==> src/rtl/tt_sweep_pkg.sv <==
// tt_sweep_pkg: shared state encoding, sizes and row-to-bit mapping for the truth-table sweeper
package tt_sweep_pkg;
    typedef enum logic [1:0] {IDLE, SETTLE, SAMPLE, DONE} state_e;
    localparam int N_ROWS = 16;
    localparam int TT_W = 16;
    // row 0 (all inputs low) lands in the MSB of the Cello code
    function automatic logic [3:0] tt_index(input logic [3:0] row);
        return 4'(TT_W - 1) - row;
    endfunction
endpackage

==> src/rtl/resp_voter.sv <==
// resp_voter: 2-flop synchroniser for the async response plus a ones-counter majority voter
module resp_voter #(
    parameter int SAMPLES = 3
) (
    input  logic clk,
    input  logic rst,
    input  logic resp_i,
    input  logic clear_i,
    input  logic en_i,
    output logic maj_o,
    output logic disagree_o
);
    logic       s1_q, s2_q;
    logic [3:0] ones_q, ones_d;
    // maj/disagree include the sample taken this cycle, so they are final on the last sample
    assign ones_d = ones_q + {3'b000, s2_q};
    assign maj_o = ones_d > 4'(SAMPLES / 2);
    assign disagree_o = (ones_d != 4'd0) && (ones_d != 4'(SAMPLES));
    always_ff @(posedge clk) begin
        if (rst) begin
            s1_q   <= 1'b0;
            s2_q   <= 1'b0;
            ones_q <= '0;
        end else begin
            s1_q <= resp_i;
            s2_q <= s1_q;
            if (clear_i)
                ones_q <= '0;
            else if (en_i)
                ones_q <= ones_d;
        end
    end
endmodule

==> src/rtl/truth_table_sweeper.sv <==
// truth_table_sweeper: drives all 16 input rows into a 4-input design and captures its truth table
module truth_table_sweeper
    import tt_sweep_pkg::*;
#(
    parameter int          SETTLE_CYCLES = 8,
    parameter int          SAMPLES       = 3,
    parameter logic [15:0] EXPECTED      = 16'h1714
) (
    input  logic        clk,
    input  logic        rst,
    input  logic        start,
    output logic        in1,
    output logic        in2,
    output logic        in3,
    output logic        in4,
    input  logic        resp,
    output logic        busy,
    output logic [3:0]  row,
    output logic        done,
    output logic [15:0] tt,
    output logic        match,
    output logic        unstable
);
    if (SETTLE_CYCLES < 2 || SETTLE_CYCLES > 255) begin : g_bad_settle
        $error("SETTLE_CYCLES must be in 2..255");
    end
    if (SAMPLES < 1 || SAMPLES > 15 || (SAMPLES % 2) == 0) begin : g_bad_samples
        $error("SAMPLES must be odd and in 1..15");
    end

    state_e      state_q;
    logic [3:0]  row_q, samp_q;
    logic [7:0]  settle_q;
    logic [15:0] tt_q;
    logic        busy_q, done_q, match_q, unst_q;
    logic        settle_end, last_sample, maj, disagree;

    assign settle_end  = (state_q == SETTLE) && (settle_q == 8'(SETTLE_CYCLES - 1));
    assign last_sample = samp_q == 4'(SAMPLES - 1);

    resp_voter #(.SAMPLES(SAMPLES)) u_voter (
        .clk        (clk),
        .rst        (rst),
        .resp_i     (resp),
        .clear_i    (settle_end),
        .en_i       (state_q == SAMPLE),
        .maj_o      (maj),
        .disagree_o (disagree)
    );

    always_ff @(posedge clk) begin
        if (rst) begin
            state_q  <= IDLE;
            row_q    <= '0;
            samp_q   <= '0;
            settle_q <= '0;
            tt_q     <= '0;
            busy_q   <= 1'b0;
            done_q   <= 1'b0;
            match_q  <= 1'b0;
            unst_q   <= 1'b0;
        end else begin
            case (state_q)
                IDLE: begin
                    done_q <= 1'b0;
                    if (start) begin
                        state_q  <= SETTLE;
                        row_q    <= '0;
                        tt_q     <= '0;
                        unst_q   <= 1'b0;
                        match_q  <= 1'b0;
                        busy_q   <= 1'b1;
                        settle_q <= '0;
                    end else begin
                        busy_q <= 1'b0;
                    end
                end
                SETTLE: begin
                    if (settle_end) begin
                        state_q <= SAMPLE;
                        samp_q  <= '0;
                    end else begin
                        settle_q <= settle_q + 8'd1;
                    end
                end
                SAMPLE: begin
                    if (last_sample) begin
                        tt_q[tt_index(row_q)] <= maj;
                        if (disagree)
                            unst_q <= 1'b1;
                        if (row_q == 4'(N_ROWS - 1)) begin
                            state_q <= DONE;
                        end else begin
                            row_q    <= row_q + 4'd1;
                            settle_q <= '0;
                            state_q  <= SETTLE;
                        end
                    end else begin
                        samp_q <= samp_q + 4'd1;
                    end
                end
                DONE: begin
                    done_q  <= 1'b1;
                    match_q <= tt_q == EXPECTED;
                    state_q <= IDLE;
                end
            endcase
        end
    end

    assign {in1, in2, in3, in4} = row_q;
    assign row      = row_q;
    assign busy     = busy_q;
    assign done     = done_q;
    assign tt       = tt_q;
    assign match    = match_q;
    assign unstable = unst_q;
endmodule

==> config.mk <==
export PLATFORM = asap7
export DESIGN_NAME = truth_table_sweeper
export DESIGN_NICKNAME = d
export VERILOG_FILES = /design/src/rtl/tt_sweep_pkg.sv /design/src/rtl/resp_voter.sv /design/src/rtl/truth_table_sweeper.sv
export SDC_FILE = /design/constraint.sdc
export NUM_CORES = 1
export LEC_CHECK = 0
export BUFFER_PORTS_ARGS = -buffer_cell BUFx3_ASAP7_75t_R
export CAP_MARGIN = 20
export CORE_UTILIZATION = 35
export CORNER = TC
export CTS_CLUSTER_SIZE = 24
export DETAILED_ROUTE_END_ITERATION = 10
export GPL_ROUTABILITY_DRIVEN = 1
export PLACE_DENSITY_LB_ADDON = 0.05
export SYNTH_ARGS = -nofsm -noshare
export SYNTH_HDL_FRONTEND = slang
export SYNTH_SLANG_ARGS = --single-unit
==> constraint.sdc <==
# times in ps, capacitances in fF
create_clock -name clk -period 380 [get_ports clk]
set_input_delay 19 -clock clk [delete_from_list [all_inputs] [get_ports clk]]
set_output_delay 19 -clock clk [all_outputs]
set_load 2 [all_outputs]
* Yosys cells after proc, flatten, opt, wreduce, memory -nomap -nowiden *
Cells that the tools add are included.

word-level totals
  register bits after elaboration = 44
  latch bits = 0
  bits in writable memories = 0
  memory bits (read-only) = 0
  input bits = 4
  output and inout port bits = 28
  memories kept = 0

cells by class
  add/subtract/negate cells = 5
  multiply operators = 0
  divide/modulo/power cells = 0
  $lt $le $gt $ge = 3
  eq/ne operators = 15
  shifts and indexed selects = 0
  muxes and demuxes = 30
  bitwise operators = 0
  reduce and logical (&&, ||, !) cells = 17

operator list
  kind                                                                      number
  16-bit 2-to-1 mux                                                         2
  8-bit 2-to-1 mux                                                          4
  16-bit case mux with 2 select lines                                       1
  8-bit case mux with 3 select lines                                        1
  4-bit 2-to-1 mux                                                          5
  16-bit bitwise mux                                                        1
  16-bit by 13-bit equality test with 1-bit output (second input constant)  1
  4-bit case mux with 2 select lines                                        2
  2-bit inequality test (second input constant)                             7
  3-bit AND reduction                                                       3
  4-bit by 1-bit adder with 4-bit output (second input constant)            2
  8-bit by 1-bit adder with 8-bit output (second input constant)            1
  8-bit by 3-bit equality test with 1-bit output (second input constant)    1
  2-bit 2-to-1 mux                                                          4
  2-bit case mux with 4 select lines                                        1
  4-bit AND reduction                                                       2
  1-bit case mux with 2 select lines                                        3
  2-bit nonzero test                                                        3
  4-bit by 5-bit < comparator with 1-bit output (second input constant)     1
  1-bit 2-to-1 mux                                                          5
  5-bit AND reduction                                                       1
  4-bit by 1-bit adder with 4-bit output                                    1
  1-bit demux with 4-bit select                                             1
  2-bit equality test (second input constant)                               2
  other kinds (13)                                                          15

* Depth between registers and ports, before layout *
Gate-level depths: netlist of run 1.

  depth in word-level cells = 8
  mapped depth = 7
  depth with buffers taken out = 5

* Modules after synthesis *
A second synthesis of run 1 with hierarchy kept.

unflattened totals
  cells, all modules = 294
  area total of the unflattened synthesis = 35.371 µm²

modules (own cells, without submodules)
  module               times used  cells each  area each (µm²)  sequential area each (µm²)
  truth_table_sweeper  1           255         30.647           11.081
  resp_voter           1           39          4.724            1.750

* Least setup slack after synthesis of run 1 *
Ideal clock, no wire load.

  path kind = reg2reg
  start = register row_q[1] (netlist: row[1])
  end = register settle_q[2]
  setup time = 20.7 ps
  arrival = 269.9 ps
  data required time = 359.3 ps
  slack = 89.4 ps
  cell stages (with the launch flop) = 8
  path buffers = 2
  period minus slack after synthesis = 290.6 ps
  cells stage by stage = DFFHQNx1 > BUFx6f > OR4x1 > OR3x1 > OA211x2 > BUFx6f > OA211x2 > OAI21x1

on the way
  word-level cells in the longest chain between the ends = 3

RTL lines
  item                                    RTL line                   text
  from (decl)                             truth_table_sweeper.sv:32  logic [3:0] row_q, samp_q;
  from (signal assigned)                  truth_table_sweeper.sv:94  row_q <= row_q + 4'd1;
  4-bit equality test                     truth_table_sweeper.sv:91  if (row_q == 4'(N_ROWS - 1)) begin
  2-bit inequality test (no source line)  n/a
  5-bit AND reduction (no source line)    n/a
  to (signal assigned)                    truth_table_sweeper.sv:83  settle_q <= settle_q + 8'd1;
  to (decl)                               truth_table_sweeper.sv:33  logic [7:0] settle_q;

No other way between the ends.
A chain may end at the register's enable or synchronous reset.

* Worst setup path in the final report of run 1 *
  start = register row_q[2] (netlist: row[2])
  end = register settle_q[2]

Same word-level chain as after synthesis.

==> summary.md, run 1 <==
| Metric | Value |
|---|---|
| Status | `finished clean` |
| CORE AREA | `102.5 um2` |
| Mapped Area | `37.35 um2` |
| Die W | `12.33 um` |
| Critical path peak fanout | `8` |
| Worst EP required | `425 ps` |
| Final ANT Viol Nets | `0` |
| Syn nets | `311` |
| Post-DR wirelength/cell | `2.061 um` |
| Commonest non-fill, non-tap cell in the layout | `DFFHQNx1` |
| Overall routing resource usage | `6.725%` |
| Nets@finish | `337` |
| DRT iter0 DRCs | `70` |
| Design Area, Final | `41.71 um2` |
| 1st-pass router iterations | `3` |
| CTS clock-pin slew for the worst setup and hold paths | `44 ps` |
| Worst vdd ir | `1.354 mV` |
| Chip Height | `12.33 um` |
| Input/output buffers | `31` |
| CTS H-tree lvls | `2` |
| Initial core utilization | `36.44%` |
| GPL Wtd Cong | `0.5145` |
| Clock root buffer master | `BUFx2` |
| R2R cell count | `5` |
| Crit path time final | `305.0 ps` |
| CP Depth | `5` |
| Routed Wire Length | `839 um` |
| Largest net degree at the start of global routing | `32` |
| Clock sinks | `44` |
| Most common flop cell mapped by yosys | `DFFHQNx1` |
| I/O pins | `32` |
| Crit path cell chain | `OR4x1 -> OR3x1 -> OA211x2 -> OA211x2 -> OAI21x1` |
| CP bufs+invs | `0` |
| FMAX | `3.278 GHz` |
| Largest area contributor in the netlist | `DFFHQNx1` |
| RSZ-0062 raised after global routing | `false` |
| Setup TNS | `0 ps` |
| Max cap viols | `0` |
| Slew @ Worst Pin | `97.58 ps` |
| Resize count post-CTS | `0` |
| Final Max Tran Viols | `0` |
| Pwr Density | `5386 nW/um2` |
| Full die area | `152.0 um2` |
| Overflow after GRT | `0` |
| First-pass GRT wire length | `1302 um` |
| YS warnings | `1` |
| Share of post-route cells with drive strength above 1 | `30.63%` |
| Critical Path Max Stage Delay | `75 ps` |
| Vias in the first global route | `2564` |
| Worst hold path type | `in2reg` |
| Final Hold Viols | `0` |
| CTS tree | `done` |
| Count of mapped cells out of synthesis | `307` |
| Crit. End Element | `register` |
| Delay-heaviest family, CP | `compound AO/OA/AOI/OAI gates` |
| CP Launch Type | `register` |
| Critical path type | `reg2reg` |
| Netlist cell types | `26` |
| Vias | `2856` |
| DR vias/cell | `7.017` |
| Clock Tree Buf Depth | `2` |
| Layout area overhead | `11.67%` |
| Worst skew pair latency | `57 ps` |
| Leading cell types in the layout, fill and taps excluded | `DFFHQNx1 (44), INVx1 (40), BUFx3 (36), AND3x1 (21), AO21x1 (21)` |
| CTS Buf Count | `5` |
| Post-synth top area share | `34.35%` |
| Post-DP Area | `40.91 um2` |
| Post-DP HPWL | `609.2 um` |
| Synth Register Bits | `44` |
| Static Leak | `39.64 nW` |
| Critical path data arrival time | `350 ps` |
| N_diodes | `0` |
| Post-CTS setup buffer count | `0` |
| Setup violators final | `0` |
| Site Rows | `37` |
| Async S/R FF share, synth | `0%` |
| Worst Hold Depth | `3` |
| Period Utilization, post-route | `80.27%` |
| Clock Skews | `6.620 ps` |
| DRC | `0` |
| Area contributors post-synth | `DFFHQNx1 (34%), AND3x1 (4.9%), AO21x1 (4.9%), INVx1 (4.7%), AND4x1 (4.4%)` |
| Register area share after synthesis | `34.35%` |
| Slowest CP cell | `DFFHQNx1` |
| Most frequent cell on the critical path | `OA211x2` |
| Relative slew margins | `69.51%` |
| Synthesized area per cell | `0.1217 um2` |
## cell families after synthesis
kind of cell | after synthesis | synth area share, %
compound gates | 80 | 24.40
xor+xnor | 3 | 1.288
buf+inv | 61 | 9.368
flops | 44 | 34.35
simple gates | 119 | 30.60
## registers in the layout, summed over array words and instances, names as in the netlist
signal and count:
tt 16, settle_q 8, row 4, samp_q 4
u_voter.ones_q 4, state_q 2, busy 1, done 1
match 1, u_voter.s1_q 1, u_voter.s2_q 1, unstable 1
## worst reg2reg max path, stage by stage (launching register included)
cell and delay [ps]:
DFFHQNx1 75, OR4x1 54, OR3x1 45, OA211x2 58
OA211x2 48, OAI21x1 13
## worst paths after layout
path	endpoint	startpoint	slack, ps
min reg2reg	u_voter.s2_q	u_voter.s1_q	49
max reg2reg	settle_q[2]	row[2]	75
max	settle_q[2]	row[2]	75
min	done	rst	5
## metrics by stage
stage,total power [mW],worst slack (ps),utilization [%],hold slack (ps),std cells
detailed placement,0.1676,76.49,39.91,40.56,396
finish,0.2247,74.98,40.70,5.311,407
floorplan,0.1654,89.39,-,25.05,307
global placement,0.1677,76.25,39.91,40.54,396
CTS,0.2267,73.21,40.70,4.182,407
global route,0.2311,64.84,40.70,4.217,407
## timing repair
action / in CTS / in global routing
setup endpoints to repair: 0 / 0
hold buffers: 4 / 0
hold endpoints to repair: 8 / 0
## final cells by class
type	count	area, um2
clock inverters	2	0.1458
multi-input cells	202	21.02
repair buffers	40	3.441
fillers	551	60.78
well taps	74	2.158
flip-flops and latches	44	12.83
clock buffers	5	0.3645
inverters	40	1.750
## layer usage
metal	part of all wire (%)	global-route usage [%]	wire, um
M7	0	0	0
M6	0	0	0
M5	2.5	1.449	21
M4	6.4	1.904	54
M3	45	12.64	381
M2	46	16.89	382
## report_power, final
part	switching [mW]	leakage (nW)	total (mW)	internal, mW
Combinational	0.0146	29.5	0.0231	0.00846
Sequential	0.00182	9.66	0.139	0.137
Clock	0.0470	0.495	0.0628	0.0158
Total	0.0634	39.6	0.225	0.161
## cell usage after synthesis, types with 6 or more instances
master / number
NAND2x1: 15
OA21x2: 16
INVx1: 40
OR2x2: 10
BUFx2: 18
DFFHQNx1: 44
AO32x1: 11
NOR2x1: 14
OR3x1: 6
AO21x1: 21
AND3x1: 21
AOI21x1: 9
AND2x2: 15
OA211x2: 8
OAI21x1: 7
AND5x1: 8
AND4x1: 16
Power figures use the tool's default switching activity.
==> run 2, diff against run 1 <==
--- a/config.mk
+++ b/config.mk
@@ -5,6 +5,7 @@
 export SDC_FILE = /design/constraint.sdc
 export NUM_CORES = 1
 export LEC_CHECK = 0
+export ABC_AREA = 1
 export BUFFER_PORTS_ARGS = -buffer_cell BUFx3_ASAP7_75t_R
 export CAP_MARGIN = 20
 export CORE_UTILIZATION = 35
==> constraint.sdc (replaced) <==
# times in ps, capacitances in fF
create_clock -name clk -period 260 [get_ports clk]
set_input_delay 13 -clock clk [delete_from_list [all_inputs] [get_ports clk]]
set_output_delay 13 -clock clk [all_outputs]
set_load 2 [all_outputs]
==> summary.md, run 2 <==
| Metric | Value |
|---|---|
| Simple logic cell fraction of the synthesized area | `30.88%` |
| Launch point of the worst reg-to-reg path | `state_q[1]` |
| Site Rows | `40` |
| Syn nets | `363` |
| Crit path time final | `251.0 ps` |
| Share of post-route cells with drive strength above 1 | `31.41%` |
| Critical path type | `reg2reg` |
| Pwr Density | `18450 nW/um2` |
| Largest net degree at the start of global routing | `19` |
| Net Switching | `0.4305 mW` |
| Post-DP Area | `49.57 um2` |
| Final Max Tran Viols | `0` |
| Die W | `13.07 um` |
| Synth Register Bits | `44` |
| Commonest non-fill, non-tap cell in the layout | `BUFx3` |
| Top layer in use | `M5` |
| Nets@finish | `420` |
| Reg power frac | `29.1%` |
| Sw Ratio | `45.83%` |
| Largest register FFs | `16` |
| XOR/XNOR Fraction of Synth Area | `1.871%` |
| Count leader, synth | `INVx1` |
| DRT iter0 DRCs | `56` |
| Synthesized area per cell | `0.1194 um2` |
| Vias in the first global route | `2807` |
| Clock Tree Buf Depth | `2` |
| Hold Crit Start | `rst` |
| FMAX | `3.984 GHz` |
| M2 WL | `394 um` |
| GPL Wtd Cong | `0.5426` |
| Initial core utilization | `36.03%` |
| Chip Height | `13.07 um` |
| DP Cell Count | `483` |
| DRC | `0` |
| Setup violators final | `0` |
| CTS tree | `done` |
| Async S/R FF share, synth | `0%` |
| Critical Path Start | `state_q[1]` |
| Worst skew pair latency | `58 ps` |
| Static Leak | `47.55 nW` |
| Overflow after GRT | `0` |
| Final Hold Viols | `0` |
| Final Instance Count excl. Fillers | `497` |
| M4 WL | `40 um` |
| Post-DR wirelength/cell | `1.738 um` |
| Post-synth top area share | `29.93%` |
| Post-Route Utilization | `42.79%` |
| Design Area, Final | `50.91 um2` |
| Top cells by count, synth | `INVx1 (51), DFFHQNx1 (44), NAND2x1 (38)` |
| Leading cell types in the layout, fill and taps excluded | `BUFx3 (59), INVx1 (50), DFFHQNx1 (43), NAND2x1 (38), NOR2x1 (33)` |
| Pint | `0.5088 mW` |
| I/O pins | `32` |
| Area contributors post-synth | `DFFHQNx1 (30%), AOI21x1 (8.7%), OAI21x1 (8.2%), NAND2x1 (7.8%), NOR2x1 (7.1%)` |
| Vias | `3020` |
| Clock root buffer master | `BUFx4` |
| Slew @ Worst Pin | `125.8 ps` |
| N_diodes | `0` |
| YS warnings | `1` |
| M3 wire len | `412 um` |
| CP Launch Type | `register` |
| Full die area | `170.7 um2` |
| Crit. End Element | `register` |
| Relative slew margins | `60.69%` |
| Worst vdd ir | `6.766 mV` |
| Max cap viols | `0` |
| CTS H-tree lvls | `2` |
| Clock Skews | `4.182 ps` |
| Register area share after synthesis | `29.93%` |
| Netlist cell types | `27` |
| DR vias/cell | `6.076` |
| Input/output buffers | `31` |
| Overall routing resource usage | `6.469%` |
| Worst hold path type | `in2reg` |
| Post-synthesis compound-gate area fraction | `27.65%` |
| Count of mapped cells out of synthesis | `359` |
| First-pass GRT wire length | `1378 um` |
| CTS clock-pin slew for the worst setup and hold paths | `26 ps` |
| Mapped Area | `42.87 um2` |
| Adder-Cell Fraction of Synth Area | `0%` |
| Routed Wire Length | `864 um` |
| Combinational family with the most area after synthesis | `simple AND/OR/NAND/NOR gates` |
| Most common flop cell mapped by yosys | `DFFHQNx1` |
| Post-DP HPWL | `687.2 um` |
| Clk pwr share | `12.2%` |
| CTS Buf Count | `5` |
| Final ANT Viol Nets | `0` |
| Period Utilization, post-route | `96.55%` |
| 1st-pass router iterations | `2` |
| Largest area contributor in the netlist | `DFFHQNx1` |
| Total power | `0.9393 mW` |
| CORE AREA | `119.0 um2` |
| Combinational fraction of design power | `58.7%` |
| Critical path data arrival time | `295 ps` |
| Worst EP required | `304 ps` |
| Critical path peak fanout | `5` |
| Layout area overhead | `18.78%` |
| Status | `finished clean` |
| Clock sinks | `44` |
[run 2: cell count changes after synthesis, moves of 10 or more]
cell	previous run	this run
AND3x1	21	5
AND4x1	16	6
AO32x1	11	0
AOI21x1	9	32
INVx1	40	51
NAND2x1	15	38
NOR2x1	14	35
OAI21x1	7	30
OR2x2	10	0
[run 2: worst paths after layout]
check | end | slack (ps) | cells after the start
hold reg to reg | u_voter.s2_q | 49 | 1
setup reg to reg | row[2] | 9 | 8
hold / removal | row[2] | 3 | 3
setup / recovery | row[2] | 9 | 8
[run 2: kinds of logic (layout without fill, tap and decap cells)]
kind of cell | after synthesis | count (layout)
xor gates and xnor gates | 5 | 5
DFF | 44 | 44
and+or+nand+nor | 129 | 129
AOI/OAI and AO/OA | 106 | 106
buffers and inverters | 75 | 133
[run 2: per-layer routing]
metal	track usage (%)	up-vias
M4	1.714	17
M6	0	0
M1	-	1275
M3	12.61	73
M2	15.66	1655
M7	0	-
M5	1.500	0
[run 2: power by group through the flow]
| stage | combinational (mW) | clock (mW) | sequential (mW) |
|---|---|---|---|
| floorplan | 0.445 | 0 | 0.274 |
| global placement | 0.553 | 0 | 0.282 |
| detailed placement | 0.551 | 0 | 0.282 |
| CTS | 0.554 | 0.119 | 0.273 |
| global route | 0.582 | 0.124 | 0.276 |
| finish | 0.551 | 0.114 | 0.274 |
[run 2: layout make-up]
type	instances	area (um2)
clock buffers	8	0.7727
fillers	647	68.06
inverters	56	2.581
multi-input cells	240	26.16
flip-flops and latches	44	12.85
well taps	80	2.333
repair buffers	69	6.226
[run 2: through the flow]
step	setup slack, ps	TNS (ps)	hold slack (ps)
3_3_place_gp	0.7762	0	35.80
3_5_place_dp	1.480	0	35.75
4_1_cts	4.154	0	1.794
5_1_grt	-0.9666	-2.815	1.852
2_1_floorplan	-5.969	-15.62	20.06
6_report	8.970	0	3.260
[run 2: repair_timing]
item	4_1_cts	5_1_grt
setup buffers	0	1
hold buffers	5	0
gates resized for setup	0	4
setup endpoints to repair	0	21
hold endpoints to repair	16	0
[run 2: critical path, stage by stage, from the launching register on]
cell and delay, ps:
DFFHQNx2 78, AND2x2 35, NAND2x2 24, NAND2x1 18, NOR2x1 22, NAND2x2 22, INVx3 15, NAND2x1 11
AOI21x1 12
